==> config.mk <==
export PLATFORM = asap7
export DESIGN_NAME = mema_chunk_scheduler
export DESIGN_NICKNAME = d
export VERILOG_FILES = /design/src/rtl/mema_chunk_scheduler.sv
export SDC_FILE = /design/constraint.sdc
export NUM_CORES = 1
export LEC_CHECK = 0
export BUFFER_PORTS_ARGS = -buffer_cell BUFx2_ASAP7_75t_R
export CORE_ASPECT_RATIO = 0.8
export CORE_MARGIN = 1.5
export CORE_UTILIZATION = 50
export CORNER = BC
export DETAILED_ROUTE_END_ITERATION = 10
export PLACE_DENSITY = 0.84
export REMOVE_ABC_BUFFERS = 1
export SETUP_SLACK_MARGIN = 30.0
export SKIP_CTS_REPAIR_TIMING = 1
export SLEW_MARGIN = 20
export SYNTH_ARGS = -nofsm -noshare
export SYNTH_HDL_FRONTEND = slang
export SYNTH_SLANG_ARGS = --single-unit
==> constraint.sdc <==
# times in ps, capacitances in fF
create_clock -name clk -period 310 [get_ports clk]
set_clock_uncertainty 15 [all_clocks]
set_input_delay 31 -clock clk [delete_from_list [all_inputs] [get_ports clk]]
set_output_delay 31 -clock clk [all_outputs]
set_load 3 [all_outputs]
==> src/rtl/mema_chunk_scheduler.sv <==
// rtl/mema_chunk_scheduler.sv - row-by-row matrix-A read sequencer with per-lane chunk handshakes
//
// Steps the memA read address over rows 0..row_count-1. For every row it waits
// for the memory read latency, then offers each lane chunk indices
// 1..no_of_multiples[lane] under a valid/ready handshake. It moves to the next
// row only once every lane has taken all of its chunks.
//
// Ports:
//   clk, rst           clock, synchronous active-high reset
//   start              one-cycle pulse, accepted only while idle
//   row_count          rows to process, sampled on start, clamped to memory_A_height+1
//   no_of_multiples    per-lane chunk counts (lane L at [(L+1)*W-1 -: W]), sampled on start
//   I_am_ready         per-lane ready
//   memA_read_address  registered A read address
//   chunk_index        per-lane current chunk index, 1-based
//   chunk_valid        per-lane chunk valid
//   row_done           one-cycle pulse after all lanes finish a row
//   busy               high while a pass is in progress
//   done               one-cycle pulse at the end of a pass
module mema_chunk_scheduler #(
    parameter int no_of_row_by_vector_modules  = 4,
    parameter int memory_A_height              = 2000,
    parameter int address_width                = $clog2(memory_A_height) + 1,
    parameter int multiples_memory_value_width = 32,
    parameter int read_latency                 = 2
) (
    input  logic                                                           clk,
    input  logic                                                           rst,
    input  logic                                                           start,
    input  logic [address_width:0]                                         row_count,
    input  logic [multiples_memory_value_width*no_of_row_by_vector_modules-1:0] no_of_multiples,
    input  logic [no_of_row_by_vector_modules-1:0]                         I_am_ready,
    output logic [address_width-1:0]                                       memA_read_address,
    output logic [multiples_memory_value_width*no_of_row_by_vector_modules-1:0] chunk_index,
    output logic [no_of_row_by_vector_modules-1:0]                         chunk_valid,
    output logic                                                           row_done,
    output logic                                                           busy,
    output logic                                                           done
);

    localparam int N      = no_of_row_by_vector_modules;
    localparam int W      = multiples_memory_value_width;
    localparam int WAIT_W = (read_latency > 1) ? $clog2(read_latency) : 1;

    localparam logic [WAIT_W-1:0]      WAIT_LAST = WAIT_W'(read_latency - 1);
    localparam logic [address_width:0] ROWS_MAX  = (address_width + 1)'(memory_A_height + 1);

    localparam logic [2:0] ST_IDLE    = 3'd0;
    localparam logic [2:0] ST_SETTLE  = 3'd1;
    localparam logic [2:0] ST_ISSUE   = 3'd2;
    localparam logic [2:0] ST_ROW_END = 3'd3;
    localparam logic [2:0] ST_DONE    = 3'd4;

    logic [2:0]               r_state;
    logic [address_width-1:0] r_addr;
    logic [address_width:0]   r_rows;
    logic [N-1:0][W-1:0]      r_mult;
    logic [N-1:0][W-1:0]      r_idx;
    logic [N-1:0]             r_fin;
    logic [WAIT_W-1:0]        r_wait;

    logic [address_width:0]   w_rows_clamped;
    logic [N-1:0]             w_valid;
    logic [N-1:0]             w_hs;
    logic [N-1:0]             w_last;
    logic [N-1:0]             w_zero;
    logic [N-1:0]             w_fin_next;
    logic                     w_last_row;

    assign w_rows_clamped = (row_count > ROWS_MAX) ? ROWS_MAX : row_count;
    assign w_last_row     = ({1'b0, r_addr} == (r_rows - (address_width + 1)'(1)));

    always_comb begin
        w_valid    = '0;
        w_hs       = '0;
        w_last     = '0;
        w_zero     = '0;
        w_fin_next = '0;
        for (int l = 0; l < N; l++) begin
            w_valid[l]    = (r_state == ST_ISSUE) && !r_fin[l];
            w_hs[l]       = w_valid[l] && I_am_ready[l];
            w_last[l]     = (r_idx[l] >= r_mult[l]);
            w_zero[l]     = (r_mult[l] == '0);
            // Includes lanes finishing on this very edge so the row can close
            // without an extra idle ISSUE cycle.
            w_fin_next[l] = r_fin[l] || (w_hs[l] && w_last[l]);
        end
    end

    always_ff @(posedge clk) begin
        if (rst) begin
            r_state <= ST_IDLE;
            r_addr  <= '0;
            r_rows  <= '0;
            r_mult  <= '0;
            r_fin   <= '0;
            r_wait  <= '0;
            for (int l = 0; l < N; l++) begin
                r_idx[l] <= W'(1);
            end
        end else begin
            case (r_state)
                ST_IDLE: begin
                    if (start) begin
                        r_rows <= w_rows_clamped;
                        r_mult <= no_of_multiples;
                        r_addr <= '0;
                        r_wait <= '0;
                        for (int l = 0; l < N; l++) begin
                            r_idx[l] <= W'(1);
                        end
                        r_state <= (w_rows_clamped == '0) ? ST_DONE : ST_SETTLE;
                    end
                end
                ST_SETTLE: begin
                    if (r_wait == WAIT_LAST) begin
                        r_wait  <= '0;
                        // Fresh flags for the new row; zero-chunk lanes start finished.
                        r_fin   <= w_zero;
                        r_state <= ST_ISSUE;
                    end else begin
                        r_wait <= r_wait + WAIT_W'(1);
                    end
                end
                ST_ISSUE: begin
                    for (int l = 0; l < N; l++) begin
                        if (w_hs[l] && !w_last[l]) begin
                            r_idx[l] <= r_idx[l] + W'(1);
                        end
                    end
                    r_fin <= w_fin_next;
                    if (&w_fin_next) begin
                        r_state <= ST_ROW_END;
                    end
                end
                ST_ROW_END: begin
                    if (w_last_row) begin
                        r_state <= ST_DONE;
                    end else begin
                        r_addr <= r_addr + address_width'(1);
                        for (int l = 0; l < N; l++) begin
                            r_idx[l] <= W'(1);
                        end
                        r_state <= ST_SETTLE;
                    end
                end
                ST_DONE: begin
                    r_state <= ST_IDLE;
                end
                default: begin
                    r_state <= ST_IDLE;
                end
            endcase
        end
    end

    assign memA_read_address = r_addr;
    assign chunk_index       = r_idx;
    assign chunk_valid       = w_valid;
    assign row_done          = (r_state == ST_ROW_END);
    assign busy              = (r_state != ST_IDLE);
    assign done              = (r_state == ST_DONE);

endmodule

# After elaboration in Yosys (flattened, before gate mapping)
# Index checks and enable logic that the tools add are counted.
[word_totals] reg_bits=289 input_bits=148 out_inout_bits=147 wordCells=109
[op_classes] add_sub_neg=7 magnitude_cmp=5 n_eq_ne=13 mux=22 n_reduce_logical=49
[ops] operator="128-bit case mux with 3 select lines" count=1
[ops] operator="128-bit two-way mux" count=2
[ops] operator="32-bit by 1-bit adder with 32-bit output (second input constant)" count=4
[ops] operator="32-bit greater-or-equal comparator" count=4
[ops] operator="32-bit logical NOT" count=4
[ops] operator="32-bit two-way mux" count=4
[ops] operator="12-bit two-way mux" count=2
[ops] operator="12-bit case mux with 2 select lines" count=1
[ops] operator="4-bit AND reduction" count=5
[ops] operator="1-bit logical AND" count=16
[ops] operator="3-bit two-way mux" count=5
[ops] operator="12-bit by 13-bit == test with 1-bit output" count=1
[ops] operator="13-bit by 11-bit > comparator with 1-bit output (second input constant)" count=1
[ops] operator="13-bit logical NOT" count=1
[ops] operator="13-bit two-way mux" count=1
[ops] operator="13-bit by 1-bit subtractor with 13-bit output (second input constant)" count=1
[ops] operator="12-bit by 1-bit adder with 12-bit output (second input constant)" count=1
[ops] operator="3-bit case mux with 4 select lines" count=1
[ops] operator="2-bit by 1-bit inequality test with 1-bit output (second input constant)" count=5
[ops] operator="1-bit logical NOT" count=8
[ops] operator="4-bit case mux with 2 select lines" count=1
[ops] operator="3-bit by 2-bit == test with 1-bit output (second input constant)" count=2
[ops] operator="2-bit inequality test (second input constant)" count=3
[ops] operator="2-bit AND reduction" count=3
[ops] operator="other kinds (11)" count=19

# Depth between registers and ports, before layout
# Gate-level depths: netlist (run 1).
[logic_depth] word_depth=8 depth_mapped=13 mapped_depth_nobuf=9

# Worst setup path after synthesis (run 1)
# OpenSTA, ideal clock, no wires.
[synth_timing] path_type="reg-to-reg" from="register r_idx, in the netlist chunk_index[3]" to="register r_idx, in the netlist chunk_index[28]" setup_ps=14.3 t_arrival_ps=325.4 t_required_ps=280.7 path_slack_ps=-44.7 stages_incl_launch_ff=10 path_buffers=0 cell_sequence="DFFHQNx1 -> OR4x1 -> OR5x1 -> OR3x1 -> OR5x1 -> OR3x1 -> OR2x2 -> OR3x2 -> OR5x1 -> OAI21x1"
[synth_between] elab_chain_len=5 word_cells_on_any_way=8 cone_classes="add/sub (1); order compare (1); eq/ne (1); mux (2); reduce/logical (3)"
[synth_rtl] element="from (decl)" line="58" source="logic [N-1:0][W-1:0] r_idx;"
[synth_rtl] element="from (signal, indexed assignment)" line="128" source="r_idx[l] <= r_idx[l] + W'(1);"
[synth_rtl] element="32-bit greater-or-equal comparator" line="82" source="w_last[l] = (r_idx[l] >= r_mult[l]);"
[synth_rtl] element="1-bit logical NOT" line="127" source="if (w_hs[l] && !w_last[l]) begin"
[synth_rtl] element="1-bit logical AND" line="127"
[synth_rtl] element="2-bit by 1-bit inequality test with 1-bit output (no line)"
[synth_rtl] element="4-bit AND reduction (no line)"
# Parallel ways exist; a longest one is shown, timed or not. The select of a mux whose other input is x is not followed.
# A chain may end at the register's enable or synchronous reset.

# Worst setup path in the final report (run 1)
[layout_timing] from="register r_idx, in the netlist chunk_index[0]" to="register r_idx, in the netlist chunk_index[29]"
# Same word-level chain as after synthesis.

==> results of run 1 <==
cells by family (layout without fill, tap and decap cells):
| family | after synthesis | after routing | synth area share |
|---|---|---|---|
| flip-flops | 287 | 287 | 0.343 |
| buffers and inverters | 312 | 1210 | 0.0693 |
| XOR/XNOR | 87 | 87 | 0.0571 |
| AND/OR/NAND/NOR | 654 | 654 | 0.251 |
| AO/OA/AOI/OAI | 564 | 564 | 0.276 |
| adder cells (fa/ha/maj) | 7 | 7 | 0.00376 |
cells in the mapped netlist, types with 19 or more instances:
library cell,count
AND2x2,55
AND3x1,80
AND4x1,62
AND5x1,31
AO21x1,115
AO221x1,19
AO22x1,40
AOI21x1,40
BUFx2,111
DFFHQNx1,287
INVx1,200
NAND2x1,174
NOR2x1,37
OA211x2,215
OA21x2,33
OAI21x1,26
OR2x2,32
OR3x1,104
OR4x1,45
XNOR2x2,84
registers in the layout, indices dropped and copies added, names as in the netlist:
signal / count
chunk_index: 128
r_mult: 128
memA_read_address: 12
r_rows: 11
r_fin: 4
r_state: 3
r_wait: 1
layer usage:
metal / wire (µm) / GRT usage / vias up
M1: - / - / 8732
M2: 2490 / 0.278 / 12400
M3: 3720 / 0.246 / 2098
M4: 1060 / 0.0429 / 290
M5: 282 / 0.0265 / 6
M6: 0 / 0 / 2
M7: 1 / 0 / -
final cells by class:
type | instances | share of cell area
sequential | 287 | 0.252
inverter | 200 | 0.0264
multi-input combinational | 1312 | 0.442
timing repair buffer | 982 | 0.246
clock inverter | 3 | 0.00153
clock buffer | 25 | 0.0195
tap | 144 | 0.0126
through the flow:
step | setup TNS [ps] | std cells
2_1_floorplan | -60874 | 1799
3_5_place_dp | -3614 | 2460
5_1_grt | -1505 | 2953
4_1_cts | -3384 | 2488
3_3_place_gp | -3059 | 2460
6_report | -800 | 2953
worst min-delay path, stage by stage:
cell,delay (ps)
BUFx2,10
BUFx2,13
OR3x1,11
OA211x2,16
final timing paths:
check	from	end	slack (ps)	depth (start not counted)
min	no_of_multiples[53]	r_mult[53]	2	4
max	chunk_index[0]	chunk_index[29]	-18	9
min reg2reg	chunk_index[60]	chunk_index[60]	24	1
max reg2reg	chunk_index[0]	chunk_index[29]	-18	9
where the power goes:
part	internal (mW)	total [mW]	switching, mW
logic	0.593	1.01	0.422
registers	1.50	1.59	0.0926
clock network	0.589	1.11	0.524
total	2.68	3.72	1.04
==> results.txt, run 1 <==
worst vdd ir: 5.45 mV
vias in the first global route: 18.9k
Final Max Tran Viols: 0
Fillers: 2,059
startpoint types: flop
share of post-route cells with drive strength above 1: 0.537
Period minus WS final: 328 ps
RSZ-0062 raised after global routing: yes
Clock Path Buffers: 3
H-tree depth: 1
Final Instance Area: 333 µm²
most frequent cells in the layout: 705 x BUFx2, 283 x DFFHQNx1, 215 x OA211x2, 203 x BUFx3, 197 x INVx1
Vias: 23.6k
Leak Pwr: 238 nW
# IOs: 295
CP Data Required Time: 348 ps
Synth Register Bits: 287
CTS Root Cell: BUFx8
Final setup viols: 111
slowest cell on the critical path: OR5x1
die width: 27.7 µm
CTS tree: done
total power per unit cell area: 11,200 nW/µm²
MaxCap Viol Count: 0
Seq/Total Area, Yosys: 0.343
PortBufs: 294
most common cell after layout, fill and taps aside: BUFx2
total congestion overflow: 0
global-route wire length before repair: 10,100 µm
# diodes: 0
post-synth top area share: 0.343
Distinct cells, synth: 39
crit path kind: flop to flop
Cell Area, Placed: 283 µm²
max_slew headroom: 0.518
Yosys top cell by area: DFFHQNx1
Clock Latency Late Sink: 66 ps
crit path DAT: 366 ps
Hold WS: 1.92 ps
final hold viol count: 0
DRT antenna net count: 0
DRC: 0
routed wire length: 7550 µm
Critical path buffers and inverters: 0
worst path cell trace: OR4x1 -> OR5x1 -> OR3x1 -> OR5x1 -> OR3x1 -> OR2x2 -> OR3x2 -> OR4x1 -> AOI211x1
pin count of the biggest net entering global routing: 77
# rows: 72
GRT Util Overall: 0.122
post-synthesis async set-or-reset flop share: 0
largest stage delay on the critical path: 45 ps
peak fanout along the critical path: 6
die extent in y: 22.8 µm
syn avg cell area: 0.128 µm²
Storage cell area: 83.7 µm²
die area: 631 µm²
failing checks: setup timing
starting density of the core: 0.509
Clock Sinks: 287
RD Place Congestion: 0.617
Util after Layout: 0.694
fin worst setup slack: -18.1 ps
Area Overhead vs Synth: 36.2%
Synth Instances: 1,911
multi-input logic area: 147 µm²
synth warn: 1
Tcrit/Tclk final: 1.06
setup slack after placement: -38.6 ps
WL/cell: 2.56 µm
worst-margin pin slew: 154 ps
class of the worst hold path: input port to flop
fmax: 3050 MHz
largest cells by area after synthesis: DFFHQNx1 34%, OA211x2 10%, NAND2x1 6.2%, XNOR2x2 5.5%, AO21x1 4.1%
total power: 3.72 mW
Vias per Instance: 7.98
Num CTS Buffers: 16
drt first pass iters: 4
critical path's top delay family: simple AND/OR/NAND/NOR gates
core area: 480 µm²
Clock transition at path regs: 15 ps
synthesized area: 244 µm²
Final nets: 2,947
post-DP HPWL: 5140 µm
Post-synth top flop: DFFHQNx1
starting DRC count in detailed routing: 641
critical path endpoint category: flop
status: finished, violations left
Note: power is estimated with default switching activity, not from simulation.
==> inputs of run 2 (changes only) <==
--- a/config.mk
+++ b/config.mk
@@ -12,7 +12,6 @@
 export CORNER = BC
 export DETAILED_ROUTE_END_ITERATION = 10
 export PLACE_DENSITY = 0.84
-export REMOVE_ABC_BUFFERS = 1
 export SETUP_SLACK_MARGIN = 30.0
 export SKIP_CTS_REPAIR_TIMING = 1
 export SLEW_MARGIN = 20
==> run 2 against run 1 <==
The run still ends with setup timing unresolved. Register-to-register slack barely moved. Core utilization fell by 0.37 points. Critical path depth rose by 1. Sequential share of layout area rose by 0.15 points. Clock power rose by 7%. Non-clock buffer count rose by 1. First-iteration DRC count rose by 14%. Largest cell class unchanged. Largest power group unchanged.
==> results.txt, run 2 (synthesis results as in run 1) <==
status: finished, violations left
failing checks: setup timing
Layout Cells excl Fill: 2,957
MaxCap Viol Count: 0
worst path cell trace: AND4x1 -> AND4x2 -> AND4x1 -> AO211x2 -> AND5x2 -> NOR2x2 -> BUFx3 -> OA211x2 -> AO21x1 -> OA211x2
origin of the critical flop-to-flop path: r_rows[0]
post-DP HPWL: 5160 µm
total congestion overflow: 0
# rows: 72
RR Endpoint: chunk_index[116]
multi-input logic area: 146 µm²
Clock Path Buffers: 3
hold_sp: no_of_multiples[12]
critical path endpoint category: flop
Num CTS Buffers: 17
PortBufs: 294
max_slew headroom: 0.508
RD Place Congestion: 0.594
final hold viol count: 0
flop2flop setup slack: -17 ps
drt first pass iters: 4
peak fanout along the critical path: 6
starting DRC count in detailed routing: 732
Clock Latency Late Sink: 67 ps
worst vdd ir: 5.30 mV
most frequent cells in the layout: 711 x BUFx2, 279 x DFFHQNx1, 215 x OA211x2, 212 x BUFx3, 197 x INVx1
Clock Sinks: 287
startpoint types: flop
CTS Root Cell: BUFx8
DRT antenna net count: 0
global-route wire length before repair: 10,100 µm
Util after Layout: 0.690
pin count of the biggest net entering global routing: 76
core area: 480 µm²
Cell Area, Placed: 285 µm²
fmax: 3060 MHz
die area: 631 µm²
Vias: 23.6k
crit path kind: flop to flop
class of the worst hold path: input port to flop
routed wire length: 7620 µm
crit path DAT: 375 ps
Final nets: 2,951
CP Data Required Time: 359 ps
Tcrit/Tclk final: 1.05
vias in the first global route: 18.9k
FF-to-FF path depth: 10
starting density of the core: 0.509
Vias per Instance: 7.96
largest stage delay on the critical path: 51 ps
WL/cell: 2.58 µm
die extent in y: 22.8 µm
worst-margin pin slew: 157 ps
DRC: 0
Worst Hold Path EP: r_mult[12]
total power: 3.77 mW
# IOs: 295
placed cells: 2,458
Final setup viols: 118
fin worst setup slack: -16.7 ps
H-tree depth: 1
Final Instance Area: 331 µm²
GRT Util Overall: 0.122
Storage cell area: 83.8 µm²
CTS tree: done
Final Max Tran Viols: 0
Area Overhead vs Synth: 35.5%
Period minus WS final: 327 ps
Fillers: 2,040
Clock transition at path regs: 17 ps
share of post-route cells with drive strength above 1: 0.539
Hold Path Depth: 5
setup slack after placement: -21.4 ps
RSZ-0062 raised after global routing: yes
total power per unit cell area: 11,400 nW/µm²
Leak Pwr: 236 nW
most common cell after layout, fill and taps aside: BUFx2
slowest cell on the critical path: DFFHQNx2
die width: 27.7 µm
Syn Nets: 2,059
# diodes: 0
-- run 2: how the worst max path moves through the flow --
| stage | startpoint | end | cells after the start |
|---|---|---|---|
| 2_1_floorplan | chunk_index[3] | chunk_index[28] | 9 |
| 3_3_place_gp | r_rows[3] | chunk_index[26] | 10 |
| 6_report | r_rows[0] | chunk_index[116] | 10 |
| 3_5_place_dp | r_rows[3] | chunk_index[15] | 10 |
| 4_1_cts | r_rows[3] | chunk_index[22] | 10 |
| 5_1_grt | r_rows[0] | chunk_index[116] | 10 |
-- run 2: stage by stage --
stage          setup TNS, ps  hold slack (ps)
2_1_floorplan           -529             18.6
3_3_place_gp            -588             23.7
3_5_place_dp           -1012             24.7
4_1_cts                 -959            -38.6
5_1_grt                -1393             1.31
6_report                -839             3.87
-- run 2: critical path, delay by kind of cell, from the launching register on --
| kind | cells | cell delay [ps] |
|---|---|---|
| simple gates | 5 | 137 |
| compound gates | 4 | 93 |
| flops | 1 | 51 |
| buf+inv | 1 | 21 |
-- run 2: cell type report --
type,count,area share
flip-flops and latches,287,0.253
repair buffers,983,0.242
inverters,200,0.0266
multi-input cells,1314,0.443
clock inverters,1,0.00106
clock buffers,28,0.0219
well taps,144,0.0127
-- run 2: layer usage --
metal  up-vias  GRT usage  routed length [µm]  share of wire
M1        8744          -                   -              -
M2       12400      0.287                2540           0.33
M7           -          0                   0              0
M4         257     0.0407                1100           0.14
M6           0          0                   5        0.00066
M5           4     0.0253                 291          0.038
M3        2155      0.242                3680           0.48
-- run 2: where the power goes --
part / switching (mW) / internal [mW]
clock network: 0.532 / 0.655
registers: 0.0931 / 1.50
logic: 0.417 / 0.573
total: 1.04 / 2.73
==> inputs of run 3 (changes only) <==
--- a/config.mk
+++ b/config.mk
@@ -12,7 +12,7 @@
 export CORNER = BC
 export DETAILED_ROUTE_END_ITERATION = 10
 export PLACE_DENSITY = 0.84
-export SETUP_SLACK_MARGIN = 30.0
+export SETUP_SLACK_MARGIN = 50.0
 export SKIP_CTS_REPAIR_TIMING = 1
 export SLEW_MARGIN = 20
 export SYNTH_ARGS = -nofsm -noshare
==> run 3 against run 2 <==
Cell count is 0.44% lower. Critical path depth is 1 higher. The run still ends with setup timing unresolved. Combinational power is 0.9% lower. Largest cell class unchanged. Largest power group unchanged. Final area hardly changed. Worst hold slack worse by 2.5 ps.
==> results.txt, run 3 (synthesis results as in run 1) <==
FF-to-FF path depth: 11
DRC: 0
Storage cell area: 83.8 µm²
CP Data Required Time: 350 ps
total power: 3.72 mW
Final setup viols: 81
failing checks: setup timing
crit path kind: flop to flop
Hold WS: 1.42 ps
origin of the critical flop-to-flop path: r_rows[2]
starting density of the core: 0.509
die width: 27.7 µm
drt first pass iters: 4
Final Instance Area: 331 µm²
Hold Path Depth: 5
worst-margin pin slew: 140 ps
Fillers: 2,040
status: finished, violations left
# diodes: 0
most frequent cells in the layout: 701 x BUFx2, 276 x DFFHQNx1, 215 x OA211x2, 209 x BUFx3, 196 x INVx1
DRT antenna net count: 0
Leak Pwr: 236 nW
class of the worst hold path: input port to flop
# IOs: 295
Worst Hold Path EP: chunk_index[88]
hold_sp: I_am_ready[2]
Tcrit/Tclk final: 1.03
critical path endpoint category: flop
fmax: 3120 MHz
post-DP HPWL: 5110 µm
Clock Latency Late Sink: 69 ps
Syn Nets: 2,059
global-route wire length before repair: 10,000 µm
PortBufs: 294
vias in the first global route: 18.7k
placed cells: 2,450
Area Overhead vs Synth: 35.5%
routed wire length: 7600 µm
Clock Sinks: 287
pin count of the biggest net entering global routing: 76
die extent in y: 22.8 µm
CTS Root Cell: BUFx8
Cell Area, Placed: 284 µm²
final hold viol count: 0
core area: 480 µm²
WL/cell: 2.58 µm
Num CTS Buffers: 17
peak fanout along the critical path: 9
total power per unit cell area: 11,200 nW/µm²
Util after Layout: 0.690
max_slew headroom: 0.561
Vias per Instance: 8.02
RD Place Congestion: 0.600
Vias: 23.6k
RSZ-0062 raised after global routing: yes
worst vdd ir: 5.52 mV
GRT Util Overall: 0.121
Final nets: 2,938
Clock transition at path regs: 16 ps
startpoint types: flop
# rows: 72
most common cell after layout, fill and taps aside: BUFx2
H-tree depth: 1
total congestion overflow: 0
MaxCap Viol Count: 0
Final Max Tran Viols: 0
share of post-route cells with drive strength above 1: 0.540
Period minus WS final: 320 ps
starting DRC count in detailed routing: 666
RR Endpoint: chunk_index[63]
die area: 631 µm²
CTS tree: done
Clock Path Buffers: 3
flop2flop setup slack: -10 ps
fin worst setup slack: -10.4 ps
crit path DAT: 361 ps
Layout Cells excl Fill: 2,944
multi-input logic area: 147 µm²
[run 3: layout make-up]
type,instances,area share
Multi-Input combinational cell,1313,0.445
Clock buffer,27,0.0203
Sequential cell,287,0.253
Tap cell,144,0.0127
Timing Repair Buffer,971,0.240
Inverter,200,0.0266
Clock inverter,2,0.00137
[run 3: critical path, stage by stage (launching register included)]
cell and delay, ps:
DFFHQNx2 49, BUFx3 17, XNOR2x2 28, AND3x1 14, OA211x2 24, OA21x2 19
AND5x2 26, OR2x6 28, BUFx6f 17, OR4x1 32, OR3x1 26, AOI21x1 9
[run 3: power by group]
group	total [mW]	leakage [nW]	internal (mW)	switching, mW
combinational	0.982	182	0.568	0.414
sequential	1.59	47.1	1.50	0.0946
clock	1.14	6.81	0.607	0.532
[run 3: through the flow]
| step | setup WS, ps | TNS (ps) |
|---|---|---|
| 2_1_floorplan | -38.2 | -527 |
| 3_3_place_gp | -15.7 | -665 |
| 3_5_place_dp | -20.1 | -995 |
| 4_1_cts | -22.3 | -863 |
| 5_1_grt | -15.9 | -730 |
| 6_report | -10.4 | -389 |
[run 3: worst max path at each step]
stage / startpoint / end / slack [ps] / cells after the start
after CTS: r_rows[4] / chunk_index[25] / -22 / 12
after global routing: r_rows[2] / chunk_index[63] / -16 / 11
final: r_rows[2] / chunk_index[63] / -10 / 11
after global placement: r_rows[4] / chunk_index[79] / -16 / 11
after detailed placement: r_rows[4] / chunk_index[26] / -20 / 10
after floorplan: chunk_index[3] / chunk_index[28] / -38 / 9
[run 3: per-layer routing]
metal  up-vias  GRT usage  wire length, µm
M1        8715          -                -
M2       12400      0.291             2570
M3        2192      0.238             3680
M4         274     0.0403             1080
M5           4     0.0216              266
M6           0          0                0
M7           -          0                0
